`config.mk`:
```
export PLATFORM = asap7
export DESIGN_NAME = seg_sequence_ctrl_flat
export DESIGN_NICKNAME = d
export VERILOG_FILES = /design/src/rtl/seg_sequence_ctrl_if.sv /design/src/rtl/seg_sequence_ctrl.sv /design/src/flat_wrapper.sv
export SDC_FILE = /design/constraint.sdc
export NUM_CORES = 1
export LEC_CHECK = 0
export BUFFER_PORTS_ARGS = -buffer_cell BUFx2_ASAP7_75t_R
export CELL_PAD_IN_SITES_DETAIL_PLACEMENT = 1
export CELL_PAD_IN_SITES_GLOBAL_PLACEMENT = 1
export CORE_ASPECT_RATIO = 1.2
export CORE_MARGIN = 0.75
export CORE_UTILIZATION = 25
export CORNER = BC
export CTS_BUF_LIST = BUFx16f_ASAP7_75t_R
export CTS_CLUSTER_SIZE = 12
export DETAILED_ROUTE_END_ITERATION = 8
export PLACE_DENSITY = 0.48
export SLEW_MARGIN = 20
export SYNTH_ARGS = -nofsm -noshare
export SYNTH_HDL_FRONTEND = slang
export SYNTH_SLANG_ARGS = --single-unit
```
`constraint.sdc`:
```
# times in ps, capacitances in fF
create_clock -name clk -period 440 [get_ports clk]
set_input_delay 44 -clock clk [delete_from_list [all_inputs] [get_ports clk]]
set_output_delay 44 -clock clk [all_outputs]
set_load 0.5 [all_outputs]
```
`src/rtl/seg_sequence_ctrl_if.sv`:
```
// ============================================================================
//  Module   : seg_sequence_ctrl_if
//  Brief    : Control/status bundle between a sequencer client and
//             seg_sequence_ctrl (run/step/bounds in, symbol and strobes out).
//  Revision : 1.0 - initial release
// ============================================================================
`default_nettype none

interface seg_sequence_ctrl_if;
    logic       enable;
    logic       clear;
    logic       dir;
    logic       step;
    logic [1:0] period_sel;
    logic [3:0] lo;
    logic [3:0] hi;
    logic [3:0] value;
    logic       update;
    logic       wrap;
    logic [1:0] state;

    modport master (
        output enable, clear, dir, step, period_sel, lo, hi,
        input  value, update, wrap, state
    );

    modport slave (
        input  enable, clear, dir, step, period_sel, lo, hi,
        output value, update, wrap, state
    );
endinterface

`default_nettype wire

```
`src/rtl/seg_sequence_ctrl.sv`:
```
// ============================================================================
//  Module   : seg_sequence_ctrl
//  Brief    : Programmable run/pause/step sequencer producing the 4-bit symbol
//             index for the seven-segment decoder, with update/wrap strobes.
//  Revision : 1.0 - initial release
// ============================================================================
`default_nettype none

module seg_sequence_ctrl #(
    parameter int TICK_DIV = 10_000_000,
    parameter int CNT_W    = 24
) (
    input  wire logic          clk,
    input  wire logic          rst,
    seg_sequence_ctrl_if.slave bus
);

    typedef enum logic [1:0] {
        IDLE  = 2'b00,
        RUN   = 2'b01,
        PAUSE = 2'b10
    } state_t;

    // One extra bit so TICK_DIV == 2**CNT_W is representable.
    localparam logic [CNT_W:0] c_tick_div = (CNT_W+1)'(TICK_DIV);
    localparam logic [CNT_W:0] c_one      = (CNT_W+1)'(1);

    state_t           r_state;
    state_t           w_state_nxt;
    logic [3:0]       r_value;
    logic [3:0]       w_value_nxt;
    logic             r_update;
    logic             w_update_nxt;
    logic             r_wrap;
    logic             w_wrap_nxt;
    logic [CNT_W-1:0] r_presc;
    logic [CNT_W-1:0] w_presc_nxt;
    logic             r_step_q;

    logic [3:0]       w_eff_lo;
    logic [3:0]       w_eff_hi;
    logic [CNT_W:0]   w_shifted;
    logic [CNT_W:0]   w_period;
    logic [CNT_W:0]   w_presc_inc;
    logic             w_tick;
    logic             w_step_edge;
    logic [3:0]       w_adv_value;
    logic             w_adv_wrap;

    assign w_eff_lo    = (bus.lo < bus.hi) ? bus.lo : bus.hi;
    assign w_eff_hi    = (bus.lo < bus.hi) ? bus.hi : bus.lo;
    assign w_shifted   = c_tick_div >> bus.period_sel;
    assign w_period    = (w_shifted == '0) ? c_one : w_shifted;
    assign w_presc_inc = {1'b0, r_presc} + c_one;
    // presc+1 >= period is presc >= period-1 without an underflow case.
    assign w_tick      = (w_presc_inc >= w_period);
    assign w_step_edge = bus.step & ~r_step_q;

    // Out-of-range values wrap before the +/-1, so no 4-bit overflow occurs.
    always_comb begin
        w_adv_value = r_value;
        w_adv_wrap  = 1'b0;
        if (!bus.dir) begin
            if (r_value >= w_eff_hi) begin
                w_adv_value = w_eff_lo;
                w_adv_wrap  = 1'b1;
            end else begin
                w_adv_value = r_value + 4'd1;
            end
        end else begin
            if (r_value <= w_eff_lo) begin
                w_adv_value = w_eff_hi;
                w_adv_wrap  = 1'b1;
            end else begin
                w_adv_value = r_value - 4'd1;
            end
        end
    end

    always_comb begin
        w_state_nxt  = r_state;
        w_value_nxt  = r_value;
        w_update_nxt = 1'b0;
        w_wrap_nxt   = 1'b0;
        w_presc_nxt  = '0;
        if (bus.clear) begin
            w_state_nxt = IDLE;
            w_value_nxt = w_eff_lo;
        end else begin
            case (r_state)
                IDLE: begin
                    if (bus.enable) begin
                        w_state_nxt  = RUN;
                        w_value_nxt  = w_eff_lo;
                        w_update_nxt = 1'b1;
                    end
                end
                RUN: begin
                    if (!bus.enable) begin
                        w_state_nxt = PAUSE;
                    end else if (w_tick) begin
                        w_value_nxt  = w_adv_value;
                        w_wrap_nxt   = w_adv_wrap;
                        w_update_nxt = 1'b1;
                    end else begin
                        w_presc_nxt = w_presc_inc[CNT_W-1:0];
                    end
                end
                PAUSE: begin
                    // Resuming wins over a simultaneous step edge.
                    if (bus.enable) begin
                        w_state_nxt = RUN;
                    end else if (w_step_edge) begin
                        w_value_nxt  = w_adv_value;
                        w_wrap_nxt   = w_adv_wrap;
                        w_update_nxt = 1'b1;
                    end
                end
                default: begin
                    w_state_nxt = IDLE;
                end
            endcase
        end
    end

    always_ff @(posedge clk or posedge rst) begin
        if (rst) begin
            r_state  <= IDLE;
            r_value  <= 4'd0;
            r_update <= 1'b0;
            r_wrap   <= 1'b0;
            r_presc  <= '0;
            r_step_q <= 1'b0;
        end else begin
            r_state  <= w_state_nxt;
            r_value  <= w_value_nxt;
            r_update <= w_update_nxt;
            r_wrap   <= w_wrap_nxt;
            r_presc  <= w_presc_nxt;
            r_step_q <= bus.step;
        end
    end

    assign bus.value  = r_value;
    assign bus.update = r_update;
    assign bus.wrap   = r_wrap;
    assign bus.state  = r_state;

endmodule

`default_nettype wire

```
`src/flat_wrapper.sv`:
```
// flat-port wrapper written by rule: the top's interface ports become plain ports
module seg_sequence_ctrl_flat 
#(
    parameter int TICK_DIV = 10_000_000,
    parameter int CNT_W    = 24
)
  (clk, rst, bus_enable, bus_clear, bus_dir, bus_step, bus_period_sel, bus_lo, bus_hi, bus_value, bus_update, bus_wrap, bus_state);
  seg_sequence_ctrl_if bus_i ();
  input  wire logic clk;
  input  wire logic rst;
  input wire logic [$bits(bus_i.enable)-1:0] bus_enable;
  input wire logic [$bits(bus_i.clear)-1:0] bus_clear;
  input wire logic [$bits(bus_i.dir)-1:0] bus_dir;
  input wire logic [$bits(bus_i.step)-1:0] bus_step;
  input wire logic [$bits(bus_i.period_sel)-1:0] bus_period_sel;
  input wire logic [$bits(bus_i.lo)-1:0] bus_lo;
  input wire logic [$bits(bus_i.hi)-1:0] bus_hi;
  output wire logic [$bits(bus_i.value)-1:0] bus_value;
  output wire logic [$bits(bus_i.update)-1:0] bus_update;
  output wire logic [$bits(bus_i.wrap)-1:0] bus_wrap;
  output wire logic [$bits(bus_i.state)-1:0] bus_state;
  assign bus_i.enable = bus_enable;
  assign bus_i.clear = bus_clear;
  assign bus_i.dir = bus_dir;
  assign bus_i.step = bus_step;
  assign bus_i.period_sel = bus_period_sel;
  assign bus_i.lo = bus_lo;
  assign bus_i.hi = bus_hi;
  assign bus_value = bus_i.value;
  assign bus_update = bus_i.update;
  assign bus_wrap = bus_i.wrap;
  assign bus_state = bus_i.state;
  seg_sequence_ctrl #(.TICK_DIV(TICK_DIV), .CNT_W(CNT_W)) u_core (.clk(clk), .rst(rst), .bus(bus_i));
endmodule
```
-- Word-level counts from Yosys, hierarchy flattened
Index checks and enable logic that the tools add are counted.
- register bits: 33
- bits in latches: 0
- bits in writable memories: 0
- ROM bits: 0
- bits of input ports: 16
- word-level logic and storage cells: 68
- memories kept: 0
- $add $sub $neg: 3
- $mul: 0
- divide/modulo/power cells: 0
- $lt $le $gt $ge: 4
- eq/ne operators: 9
- shift operators: 1
- multiplexer cells: 37
- bitwise logic cells: 2
- reductions and logical operators: 6
- operators with widths (operator ; count):
    24-bit two-way mux ; 4
    4-bit two-way mux ; 11
    24-bit by 1-bit adder with 25-bit output, second input constant ; 1
    25-bit greater-or-equal comparator ; 1
    25-bit zero test ; 1
    25-bit two-way mux ; 1
    24-bit by 2-bit >> shifter with 25-bit output, first input constant ; 1
    1-bit two-way mux ; 14
    3-bit != test, second input constant ; 4
    4-bit one-hot mux with 3 select lines ; 1
    2-bit two-way mux ; 3
    3-bit by 2-bit != test with 1-bit output, second input constant ; 2
    6-bit AND reduction ; 1
    4-bit by 1-bit adder with 4-bit output, second input constant ; 1
    4-bit greater-or-equal comparator ; 1
    4-bit <= comparator ; 1
    4-bit < comparator ; 1
    2-bit one-hot mux with 2 select lines ; 1
    4-bit nonzero test ; 1
    4-bit by 1-bit subtractor with 4-bit output, second input constant ; 1
    3-bit by 1-bit != test with 1-bit output, second input constant ; 1
    1-bit one-hot mux with 3 select lines ; 1
    2-bit by 1-bit == test with 1-bit output, second input constant ; 1
    2-bit == test, second input constant ; 1
    6 further kinds ; 6

-- Logic depth before layout (Yosys ltp)
Gate-level depths: netlist of the first run.
- depth after elaboration: 9
- gate-level depth with buffers: 14
- depth with buffers taken out: 10

-- Worst setup path before layout of the first run
Ideal clock, no wire load.
- path type: reg2reg
- start: reg u_core.r_presc[0]
- end: reg u_core.r_presc[1]
- library setup time: 4.8 ps
- arrival time: 374.0 ps
- slack: 61.3 ps
- cell stages (with the launch flop): 13
- path buffers: 2
- cell sequence: DFFASRHQNx1 -> OR4x2 -> OR4x2 -> BUFx6f -> OR4x1 -> XOR2x2 -> OR4x2 -> OA221x2 -> OA33x2 -> OA21x2 -> OA211x2 -> BUFx12f -> AND2x4
- cells in the longest elaborated chain, start to end: 6
- RTL lines (element ; line ; text):
    from (decl) ; seg_sequence_ctrl.sv:36 ; logic [CNT_W-1:0] r_presc;
    from (signal assigned) ; seg_sequence_ctrl.sv:139 ; r_presc <= w_presc_nxt;
    24-bit by 1-bit adder with 25-bit output (*) ; seg_sequence_ctrl.sv:54 ; assign w_presc_inc = {1'b0, r_presc} + c_one;
    25-bit greater-or-equal comparator ; seg_sequence_ctrl.sv:56 ; assign w_tick = (w_presc_inc >= w_period);
    24-bit two-way mux (*) ; seg_sequence_ctrl.sv:101 ; end else if (w_tick) begin
    24-bit two-way mux (*) ; seg_sequence_ctrl.sv:99 ; if (!bus.enable) begin
    24-bit two-way mux (*) ; seg_sequence_ctrl.sv:90 ; case (r_state)
    24-bit two-way mux (*) ; seg_sequence_ctrl.sv:86 ; if (bus.clear) begin
    net u_core.w_presc_nxt[1] ; seg_sequence_ctrl.sv:37 ; logic [CNT_W-1:0] w_presc_nxt;
Mark *: on every way through the listed nets, which the timed path passes. The rest lies on a longest branch.
A chain may end at the register's enable or synchronous reset.

-- Final worst setup path of the first run
- start: reg u_core.r_presc[1]
- end: reg u_core.r_presc[13]
Same word-level chain as after synthesis.

==> metrics.md, run 1 <==
| Metric | Value |
|---|---|
| Outcome | finished, final reports clean |
| Final net count | ~480 |
| Number of global-route vias before repair | 3902 |
| Die height | between 15 and 20 um |
| Critical Path RT | 468 ps |
| # Post-CTS Setup Buffers | 0 |
| Horiz. Die Dim | roughly 15 um |
| Combinational share of power | 0.323 |
| Rows | 57 |
| R2R Path Start | u_core.r_presc[1] |
| Sw Ratio | 0.344 |
| Worst-margin pin slew | 218 ps |
| CTS Buffer Depth | 2 |
| Starting Density | 0.255 |
| Synth Cell Area | 50.8 um^2 |
| Commonest register cell after synthesis | DFFASRHQNx1 |
| Crit path max fanout | 24 |
| Global-route wire length before repair | 1970 um |
| WL/cell | 2.18 um |
| Final Hold Violating Endpoints | 0 |
| Post-route minimum period | 415 ps |
| Syn avg cell area | about 0.12 um^2 |
| CTS tree | done |
| Hold_buf cts | 0 |
| Root Driver | BUFx16f |
| FF+latch count, synth | 33 |
| Setup CP Type | register to register |
| CTS buffer count | 5 |
| Final Cycle Share | 0.943 |
| First DRT Iteration DRCs | 52 |
| Worst VDD drop | 0.00197 V |
| Fmax | between 2000 and 2500 MHz |
| Share of the synthesized area in the top cell type | 0.246 |
| Hold path depth | 1 |
| R2r worst-path depth | 10 |
| Largest net degree at the start of global routing | 34 |
| Drt total wl | between 1000 and 1500 um |
| Slew Limit Fails | 0 |
| Die footprint | roughly 250 um^2 |
| Min-Delay Path Class | input pin to register |
| Cells after synthesis | 412 |
| Post_cts resized | 0 |
| CORE AREA | 199 um^2 |
| H-tree Lvls | 2 |
| Count of different cell masters after synthesis | 48 |
| RSZ-0062 raised after global routing | no |
| Pleak | 32.6 nW |
| Data arrival, critical path | 443 ps |
| Layout area overhead | 12.8% |
| Cell-internal power | 233 uW |
| DRC | 0 |
| Synth area leader | DFFASRHQNx1 |
| Tot GR Track Use | 0.0624 |
| Routability-driven placement congestion ratio | 0.532 |
| Area after DPL | 55.5 um^2 |
| Antenna violation net count after detailed routing | 0 |
| Beginning of the worst hold path | bus_step |
| Fin util | 0.287 |
| Critical Path Start Type | register |
| DPL Wire Length | 952 um |
| Slew margin rel. | 0.320 |
| Clock latency at the later pin of the worst-skew pair | 33 ps |
| Sink Count | 33 |
| Crit end category | register |
| Top post-synthesis cells by area | DFFASRHQNx1 (25%), AO21x1 (6.4%), OA21x2 (4.8%) |
| Ant diodes | 0 |
| Seq/Total Area, Yosys | 0.246 |
| Final Skew | 2.62 ps |
| Share of cells above drive strength 1 | 0.372 |
| Io pins | 24 |
| Total number of vias | 4045 |
| Max-cap viol count | 0 |
| Yosys warning count | 1 |
| Pwr dens | 6210 mW/mm^2 |
| GRT overflow | 0 |
| Via density | 7.05 |
| Ys async rst share | 1.00 |
| Flop pwr share | 0.228 |
| Setup TNS Final | 0 ps |
| Crit path launch | u_core.r_presc[1] |
| Final setup fails | 0 |
| Design Area, Final | 57.3 um^2 |
| Clock power share | 0.449 |
| Clk pin slew, worst setup/hold paths | between 8 and 9 ps |
| Port bufs | 23 |
| First-pass DRT Iterations | 3 |
| Net Sw Power | 123 uW |
==> cells by family (layout without fill, tap and decap cells) <==
kind of cell	after synthesis	count (layout)	synth area share
XOR/XNOR	11	11	0.0348
AO/OA/AOI/OAI	124	124	0.293
buffers and inverters	66	82	0.0844
flip-flops	33	33	0.246
other	1	33	0.000862
AND/OR/NAND/NOR	175	175	0.335
adder cells (fa/ha/maj)	2	2	0.00517
==> power groups by stage <==
stage | Combinational, mW | Clock [mW] | Sequential, mW
CTS | 0.116 | 0.162 | 0.0813
finish | 0.115 | 0.160 | 0.0811
detailed placement | 0.115 | 0 | 0.0825
global placement | 0.115 | 0 | 0.0825
global route | 0.121 | 0.166 | 0.0817
floorplan | 0.106 | 0 | 0.0749
==> Yosys cell counts, drive strengths merged, types with 3 or more instances <==
library cell and instances:
BUF 24, OA211 17, OR5 6, AO221 6
OR2 14, NOR2 13, XNOR2 7, NAND3 3
AND3 34, OA21 24, OR4 14, OA33 3
AND2 30, OAI21 6, AOI21 5, AO22 3
NAND2 23, OR3 28, AO21 37, AND4 6
INV 42, OA22 4, XOR2 4, DFFASRHQN 33
OA221 3
==> sequential cells by signal (all words and copies together), names as in the netlist <==
| register | cells |
|---|---|
| u_core.bus.wrap | 1 |
| u_core.bus.value | 4 |
| u_core.r_presc | 24 |
| u_core.bus.state | 2 |
| u_core.r_step_q | 1 |
| u_core.bus.update | 1 |
==> cells in the final DEF (no fill, tap or decap), types with 4 or more instances in the layout <==
master       synthesis  layout
AND2x4               9       9
INVx1               42      43
OR4x1               11      11
DFFASRHQNx1         33      33
OA21x2              24      24
AO21x1              37      37
AND2x2              21      21
AO221x1              6       6
BUFx3                4       9
OA211x2             17      17
BUFx2               12      23
XOR2x2               4       4
TIEHIx1              1      33
OR5x1                6       6
OR3x1               25      25
NAND2x1             23      23
NOR2x1              13      13
XNOR2x2              7       7
BUFx16f              0       5
OA22x2               4       4
AOI21x1              5       5
AND3x2              10      10
OAI21x1              6       6
AND4x1               6       6
OR2x2               14      14
AND3x1              24      24
==> final cells by class <==
cell class | instances | area, um^2
fill | 1130 | 142
multi-input combinational | 312 | 33.9
sequential | 33 | 12.5
tap | 114 | 3.32
timing repair buffer | 32 | 2.46
inverter | 42 | 1.84
clock buffer | 5 | 1.60
tie | 33 | 1.44
clock inverter | 3 | 0.160
==> final timing paths <==
check | endpoint | slack, ps
worst max-delay path | u_core.r_presc[13] | 25
worst min-delay path | u_core.r_step_q | 12
worst max register to register | u_core.r_presc[13] | 25
worst min register to register | u_core.r_presc[3] | 54
max in group asynchronous | u_core.r_presc[20] | 340
min in group asynchronous | u_core.r_step_q | 69
==> metrics by stage <==
step                      hold slack (ps)  power [mW]  worst slack [ps]  instances
after global placement               46.8       0.198              29.2        566
after CTS                            11.0       0.358              26.9        574
after floorplan                      34.0       0.181              61.3        444
final                                12.1       0.356              25.2        574
after global routing                 11.1       0.368              16.3        574
after detailed placement             46.7       0.198              27.9        566
==> layer usage <==
metal,track usage,share of wire,wire [um],vias up
M1,-,-,-,1561
M2,0.129,0.39,491,2335
M3,0.141,0.55,694,126
M4,0.0125,0.032,40,23
M5,0.0170,0.022,27,0
M6,0,0,0,0
M7,0,0,0,-
==> critical path, stage by stage (launching register included) <==
cell and delay [ps]:
DFFASRHQNx1 52, OR4x2 37, OR4x2 43, OR4x1 49, OA21x2 26, OR4x2 37
OA221x2 30, OA33x2 26, OA21x2 20, OA211x2 53, AND3x2 28
No activity file was read; power rests on OpenSTA's default activity.
==> run 2, diff against run 1 <==
==> constraint.sdc (replaced) <==
# times in ps, capacitances in fF
create_clock -name clk -period 440 [get_ports clk]
set_input_delay 88 -clock clk [delete_from_list [all_inputs] [get_ports clk]]
set_output_delay 88 -clock clk [all_outputs]
set_load 0.5 [all_outputs]
==> run 2 against run 1 <==
Effect of this change: worst setup slack gained 8.6 ps; register-to-register slack gained 9 ps; fmax grew 2.1%; non-clock buffer count grew 2; routed wire length grew 0.56%; hold slack gained 40 ps; sequential share of layout area is essentially flat.
==> metrics.md, run 2 (synthesized netlist as in run 1, its figures left out) <==
| Metric | Value |
|---|---|
| Outcome | finished, final reports clean |
| Drt total wl | 1260 um (+0.56%) |
| Setup TNS Final | 0 ps (unchanged) |
| Worst-margin pin slew | 215 ps (-2.36 ps) |
| Io pins | 24 (unchanged) |
| Crit end category | register |
| Worst VDD drop | 0.00184 V (-6.6%) |
| Die footprint | 248 um^2 (unchanged) |
| Share of cells above drive strength 1 | 0.373 (+0.00136) |
| Number of global-route vias before repair | 3985 (+2.1%) |
| RSZ-0062 raised after global routing | no |
| Clock latency at the later pin of the worst-skew pair | 33 ps (about the same) |
| Area after DPL | 55.7 um^2 (+0.32%) |
| M4 Wirelength | 41 um (+2.5%) |
| First DRT Iteration DRCs | 93 (+79%) |
| # Post-CTS Setup Buffers | 0 (unchanged) |
| Hold_buf cts | 0 (unchanged) |
| Data arrival, critical path | 435 ps (-9 ps) |
| Starting Density | 0.255 (unchanged) |
| Layout area overhead | 13.0% |
| Root Driver | BUFx16f |
| Min-Delay Path Class | register to register |
| Post_cts resized | 0 (unchanged) |
| Routability-driven placement congestion ratio | 0.538 (+1.2%) |
| Final Hold Violating Endpoints | 0 (unchanged) |
| GRT overflow | 0 (unchanged) |
| Max reg flops | 24 (unchanged) |
| Via density | 7.07 (+0.37%) |
| DPL Wire Length | 968 um (+1.7%) |
| Final Skew | 2.87 ps (+0.250 ps) |
| Fin worst setup slack | 33.8 ps (+8.63 ps) |
| Sink Count | 33 (unchanged) |
| Die height | 17.1 um (unchanged) |
| Slew margin rel. | 0.327 (+0.00737) |
| M3 WL | 710 um (+2.3%) |
| Tot GR Track Use | 0.0628 (+0.000461) |
| Critical Path RT | 469 ps (about the same) |
| Final Cycle Share | 0.923 (-0.0196) |
| Global-route wire length before repair | 2010 um (+1.7%) |
| Pwr dens | 6130 mW/mm^2 (-1.3%) |
| Most flop-heavy register | u_core.r_presc |
| CTS tree | done |
| Design Area, Final | 57.4 um^2 (+0.20%) |
| Commonest non-fill, non-tap cell in the layout | INVx1 |
| CORE AREA | 199 um^2 (unchanged) |
| Final net count | 477 (+0.42%) |
| Setup CP Type | register to register |
| Clk pin slew, worst setup/hold paths | 8 ps (about the same) |
| CTS buffer count | 5 (unchanged) |
| Ant diodes | 0 (unchanged) |
| Max-cap viol count | 0 (unchanged) |
| Fillers | 1121 (-0.80%) |
| Pleak | 32.9 nW (+0.75%) |
| Post-route minimum period | 406 ps (-8.63 ps) |
| Pre-CTS WS | 27.5 ps (-0.408 ps) |
| Port bufs | 23 (unchanged) |
| Fmax | 2460 MHz (+2.1%) |
| First-pass DRT Iterations | 4 (+1) |
| Critical Path Start Type | register |
| Total number of vias | 4067 (+0.54%) |
| Largest net degree at the start of global routing | 34 (unchanged) |
| Post-placement cell count | 568 (+0.35%) |
| WL/cell | 2.19 um (+0.38%) |
| DRC | 0 (unchanged) |
| H-tree Lvls | 2 (unchanged) |
| Commonest cells after routing, fill and taps aside | INVx1 (43), AO21x1 (37), DFFASRHQNx1 (33), TIEHIx1 (33), OR3x1 (25) |
| CTS Buffer Depth | 2 (unchanged) |
| Crit path max fanout | 24 (unchanged) |
| Horiz. Die Dim | 14.5 um (unchanged) |
| Rows | 57 (unchanged) |
| Finished Layout Cells | 575 (+0.17%) |
| Wl on M2 | 482 um (-1.8%) |
| Slew Limit Fails | 0 (unchanged) |
| Antenna violation net count after detailed routing | 0 (unchanged) |
| Final setup fails | 0 (unchanged) |
==> run 2: final cells by class <==
class / count / area, um^2 / area share
clock inverter: 2 / 0.102 / 0.00178
tap: 114 / 3.32 / 0.0579
multi-input combinational: 312 / 33.9 / 0.591
timing repair buffer: 34 / 2.64 / 0.0460
inverter: 42 / 1.84 / 0.0320
tie: 33 / 1.44 / 0.0252
sequential: 33 / 12.5 / 0.218
clock buffer: 5 / 1.60 / 0.0279
==> run 2: stage by stage <==
step | utilization | total power, mW | hold slack, ps
floorplan | - | 0.181 | 49.7
global placement | 0.279 | 0.197 | 52.7
detailed placement | 0.279 | 0.197 | 52.3
CTS | 0.288 | 0.355 | 52.8
global route | 0.288 | 0.365 | 54.7
finish | 0.288 | 0.352 | 52.2
==> run 2: power by group <==
part,internal [mW],total (mW),switching (mW)
combinational,0.0555,0.115,0.0593
sequential,0.0725,0.0814,0.00893
clock,0.104,0.155,0.0511
total,0.232,0.352,0.119
==> run 2: path summary, 6_finish.rpt <==
check | from | slack, ps | endpoint | cells after the start
setup / recovery | u_core.r_presc[0] | 34 | u_core.r_presc[13] | 10
hold / removal | u_core.r_presc[3] | 52 | u_core.r_presc[3] | 2
setup reg to reg | u_core.r_presc[0] | 34 | u_core.r_presc[13] | 10
hold reg to reg | u_core.r_presc[3] | 52 | u_core.r_presc[3] | 2
max in group asynchronous | rst | 297 | u_core.r_presc[17] | 2
min in group asynchronous | rst | 111 | u_core.bus.wrap | 2
==> run 2: worst max-delay path: stages, from the launching register on <==
cell and delay [ps]:
DFFASRHQNx1 57, OR4x2 38, OR4x2 34, OR4x1 47
OA21x2 26, OR4x2 37, OA221x2 29, OA33x2 27
OA21x2 20, OA211x2 52, AND3x2 27
==> run 2: per-layer routing <==
layer | up-vias | GRT usage | share of wire
M1 | 1564 | - | -
M2 | 2368 | 0.126 | 0.38
M3 | 108 | 0.146 | 0.56
M4 | 27 | 0.0130 | 0.033
M5 | 0 | 0.0164 | 0.021
M6 | 0 | 0 | 0
M7 | - | 0 | 0
==> run 3, diff against run 2 <==
--- a/config.mk
+++ b/config.mk
@@ -5,7 +5,9 @@
 export SDC_FILE = /design/constraint.sdc
 export NUM_CORES = 1
 export LEC_CHECK = 0
+export ABC_AREA = 1
 export BUFFER_PORTS_ARGS = -buffer_cell BUFx2_ASAP7_75t_R
+export CAP_MARGIN = 25
 export CELL_PAD_IN_SITES_DETAIL_PLACEMENT = 1
 export CELL_PAD_IN_SITES_GLOBAL_PLACEMENT = 1
 export CORE_ASPECT_RATIO = 1.2
==> run 3 against run 2 <==
Effect of this change: sequential power down 4.8%; sequential cell count unchanged; core utilization up 0.43 points; critical path depth up 5; cell area up 9.5%; clock power up 6%; die area up 7.5%; synthesized area up 8.3%; worst setup slack better by 53 ps.
==> metrics.md, run 3 <==
| Metric | Value |
|---|---|
| Pwr dens | 5850 mW/mm^2 (-4.6%) |
| WL/cell | 2.03 um (-7.5%) |
| Max incr delay on CP | 54 ps (-3 ps) |
| Clk pin slew, worst setup/hold paths | 8 ps (about the same) |
| Critical path cell sequence | NOR2x1 -> NAND2x2 -> NOR3x2 -> NAND2x1 -> INVx1 -> NOR2x1 -> XOR2x2 -> OAI21x1 -> NOR2x1 -> NAND3x1 -> OAI21x1 -> NOR2x2 -> INVx3 -> AOI21x1 -> OAI21x1 |
| Critical Path RT | 457 ps (-11 ps) |
| Rows | 59 (+3.5%) |
| CTS Buffer Depth | 2 (unchanged) |
| Family with the most delay on the worst path | simple AND/OR/NAND/NOR gates |
| Worst VDD drop | 0.00196 V (+6.6%) |
| Commonest register cell after synthesis | DFFASRHQNx1 |
| Max-cap viol count | 0 (unchanged) |
| Outcome | finished, final reports clean |
| Data arrival, critical path | 370 ps (-64 ps) |
| Die height | 17.7 um (+3.7%) |
| M3 WL | 725 um (+2.1%) |
| Io pins | 24 (unchanged) |
| Horiz. Die Dim | 15.0 um (+3.7%) |
| Seq/Total Area, Yosys | 0.227 (-0.0189) |
| Ys async rst share | 1.00 (unchanged) |
| Slew Limit Fails | 0 (unchanged) |
| Clock latency at the later pin of the worst-skew pair | 32 ps (about the same) |
| Top sig layer | M5 |
| Final net count | 515 (+8.0%) |
| # Post-CTS Setup Buffers | 0 (unchanged) |
| Wl on M2 | 452 um (-6.2%) |
| Max reg flops | 24 (unchanged) |
| Drt total wl | 1250 um (-0.63%) |
| Cells after synthesis | 444 (+7.8%) |
| Leading cell type by number of instances after synthesis | NAND2x1 |
| Via density | 5.90 (-17%) |
| Final Cycle Share | 0.802 (-0.121) |
| Commonest non-fill, non-tap cell in the layout | NAND2x1 |
| Top post-synthesis cells by area | DFFASRHQNx1 (23%), NAND2x1 (12%), NOR2x1 (9.7%) |
| Final Hold Violating Endpoints | 0 (unchanged) |
| FF+latch count, synth | 33 (unchanged) |
| Slowest CP cell | DFFASRHQNx1 |
| Global-route wire length before repair | 1960 um (-2.2%) |
| Post-route minimum period | 353 ps (-53.1 ps) |
| Total number of vias | 3646 (-10%) |
| Fillers | 1200 (+7.0%) |
| Largest net degree at the start of global routing | 34 (unchanged) |
| DPL Wire Length | 1050 um (+8.8%) |
| Starting Density | 0.256 (+0.00120) |
| H-tree Lvls | 2 (unchanged) |
| Final hold slack | 55.3 ps (+3.05 ps) |
| Count of different cell masters after synthesis | 36 (-25%) |
| Post_cts resized | 0 (unchanged) |
| First-pass DRT Iterations | 3 (-1) |
| Ant diodes | 0 (unchanged) |
| Hold_buf cts | 0 (unchanged) |
| DRC | 0 (unchanged) |
| CP bufs+invs | 2 (+2) |
| CTS tree | done |
| Most flop-heavy register | u_core.r_presc |
| Commonest cells after routing, fill and taps aside | NAND2x1 (78), NOR2x1 (61), INVx1 (56), OAI21x1 (39) |
| Final Skew | 2.31 ps (-0.558 ps) |
| Sink Count | 33 (unchanged) |
| Layout area overhead | 14.2% |
| Slew margin rel. | 0.564 (+0.237) |
| Fmax | 2830 MHz (+15%) |
| Share of the synthesized area in the top cell type | 0.227 (-0.0189) |
| Port bufs | 23 (unchanged) |
| CTS buffer count | 5 (unchanged) |
| Synth Cell Area | 55.0 um^2 (+8.3%) |
| Die footprint | 267 um^2 (+7.5%) |
| Synth area leader | DFFASRHQNx1 |
| RSZ-0062 raised after global routing | no |
| Post-synth top cells | NAND2x1 (78), NOR2x1 (61), INVx1 (56) |
| Critical Path Start Type | register |
| Yosys warning count | 1 (unchanged) |
| Setup CP Type | register to register |
| Crit end category | register |
| GRT overflow | 0 (unchanged) |
| Share of cells above drive strength 1 | 0.236 (-0.137) |
| Crit path max fanout | 14 (-42%) |
| Pleak | 32.9 nW (about the same) |
| CORE AREA | 215 um^2 (+7.8%) |
| M4 Wirelength | 42 um (+2.4%) |
| First DRT Iteration DRCs | 18 (-81%) |
| Root Driver | BUFx16f |
| Final setup fails | 0 (unchanged) |
| Syn avg cell area | 0.124 um^2 (+0.52%) |
| Antenna violation net count after detailed routing | 0 (unchanged) |
| Tot GR Track Use | 0.0594 (-0.00339) |
| Setup TNS Final | 0 ps (unchanged) |
| Min-Delay Path Class | register to register |
| Number of global-route vias before repair | 3754 (-5.8%) |
| Worst-margin pin slew | 139 ps (-75.8 ps) |
| Routability-driven placement congestion ratio | 0.555 (+3.1%) |
run 3: cell types whose count changed in the layout (fill, tap and decap cells not counted), sizes merged, moves of 16 or more:
cell / before / now
AND3: 34 / 17
AO21: 37 / 9
AOI21: 5 / 32
INV: 44 / 64
NAND2: 23 / 82
NOR2: 13 / 69
NOR3: 2 / 20
OA21: 24 / 1
OA211: 17 / 1
OAI21: 6 / 39
OR3: 28 / 0
XOR2: 4 / 27
run 3: worst paths after layout:
| check | slack [ps] | depth (start not counted) | from | end |
|---|---|---|---|---|
| max | 87 | 15 | u_core.r_presc[6] | u_core.bus.update |
| min | 55 | 1 | u_core.r_presc[0] | u_core.r_presc[0] |
| max reg2reg | 87 | 15 | u_core.r_presc[6] | u_core.bus.update |
| min reg2reg | 55 | 1 | u_core.r_presc[0] | u_core.r_presc[0] |
| max in group asynchronous | 313 | 4 | rst | u_core.r_presc[20] |
| min in group asynchronous | 62 | 2 | rst | u_core.r_step_q |
run 3: per-stage QoR:
| step | setup WS [ps] | instances | util | total power [mW] | cell area (um^2) |
|---|---|---|---|---|---|
| after floorplan | 98.2 | 476 | - | 0.186 | 56.4 |
| after global placement | 74.9 | 608 | 0.282 | 0.204 | 60.6 |
| after detailed placement | 71.2 | 608 | 0.282 | 0.204 | 60.6 |
| after CTS | 85.9 | 616 | 0.290 | 0.370 | 62.5 |
| after global routing | 72.3 | 618 | 0.292 | 0.382 | 62.8 |
| final | 86.9 | 618 | 0.292 | 0.367 | 62.8 |
run 3: metal layers:
layer | track usage | vias to the layer above
M1 | - | 1481
M2 | 0.115 | 2069
M3 | 0.142 | 73
M4 | 0.0132 | 23
M5 | 0.0146 | 0
M6 | 0 | 0
M7 | 0 | -
run 3: layout make-up:
| type | count | area (um^2) | area share |
|---|---|---|---|
| timing repair buffer | 27 | 2.20 | 0.0351 |
| multi-input combinational | 338 | 38.6 | 0.614 |
| clock buffer | 5 | 1.60 | 0.0255 |
| tie | 33 | 1.44 | 0.0230 |
| tap | 118 | 3.44 | 0.0548 |
| inverter | 61 | 2.77 | 0.0441 |
| clock inverter | 3 | 0.248 | 0.00395 |
| sequential | 33 | 12.5 | 0.199 |
run 3: logic make-up after synthesis:
group | count (synthesis) | share of synthesized area
AOI/OAI and AO/OA | 88 | 0.186
xor gates and xnor gates | 30 | 0.0875
adders and majority gates | 1 | 0.00239
buffers and inverters | 72 | 0.0700
DFF | 33 | 0.227
other | 1 | 0.000795
and+or+nand+nor | 219 | 0.426
run 3: report_power, final:
| part | switching [mW] | internal, mW | leakage, nW |
|---|---|---|---|
| logic | 0.0780 | 0.0473 | 27.7 |
| registers | 0.00571 | 0.0718 | 3.38 |
| clock network | 0.0572 | 0.107 | 1.81 |
run 3: worst register-to-register path, stage by stage, from the launching register on:
cell and delay (ps):
DFFASRHQNx1 54, NOR2x1 25, NAND2x2 23, NOR3x2 24, NAND2x1 19, INVx1 9, NOR2x1 24, XOR2x2 34
OAI21x1 12, NOR2x1 13, NAND3x1 9, OAI21x1 21, NOR2x2 15, INVx3 26, AOI21x1 19, OAI21x1 11
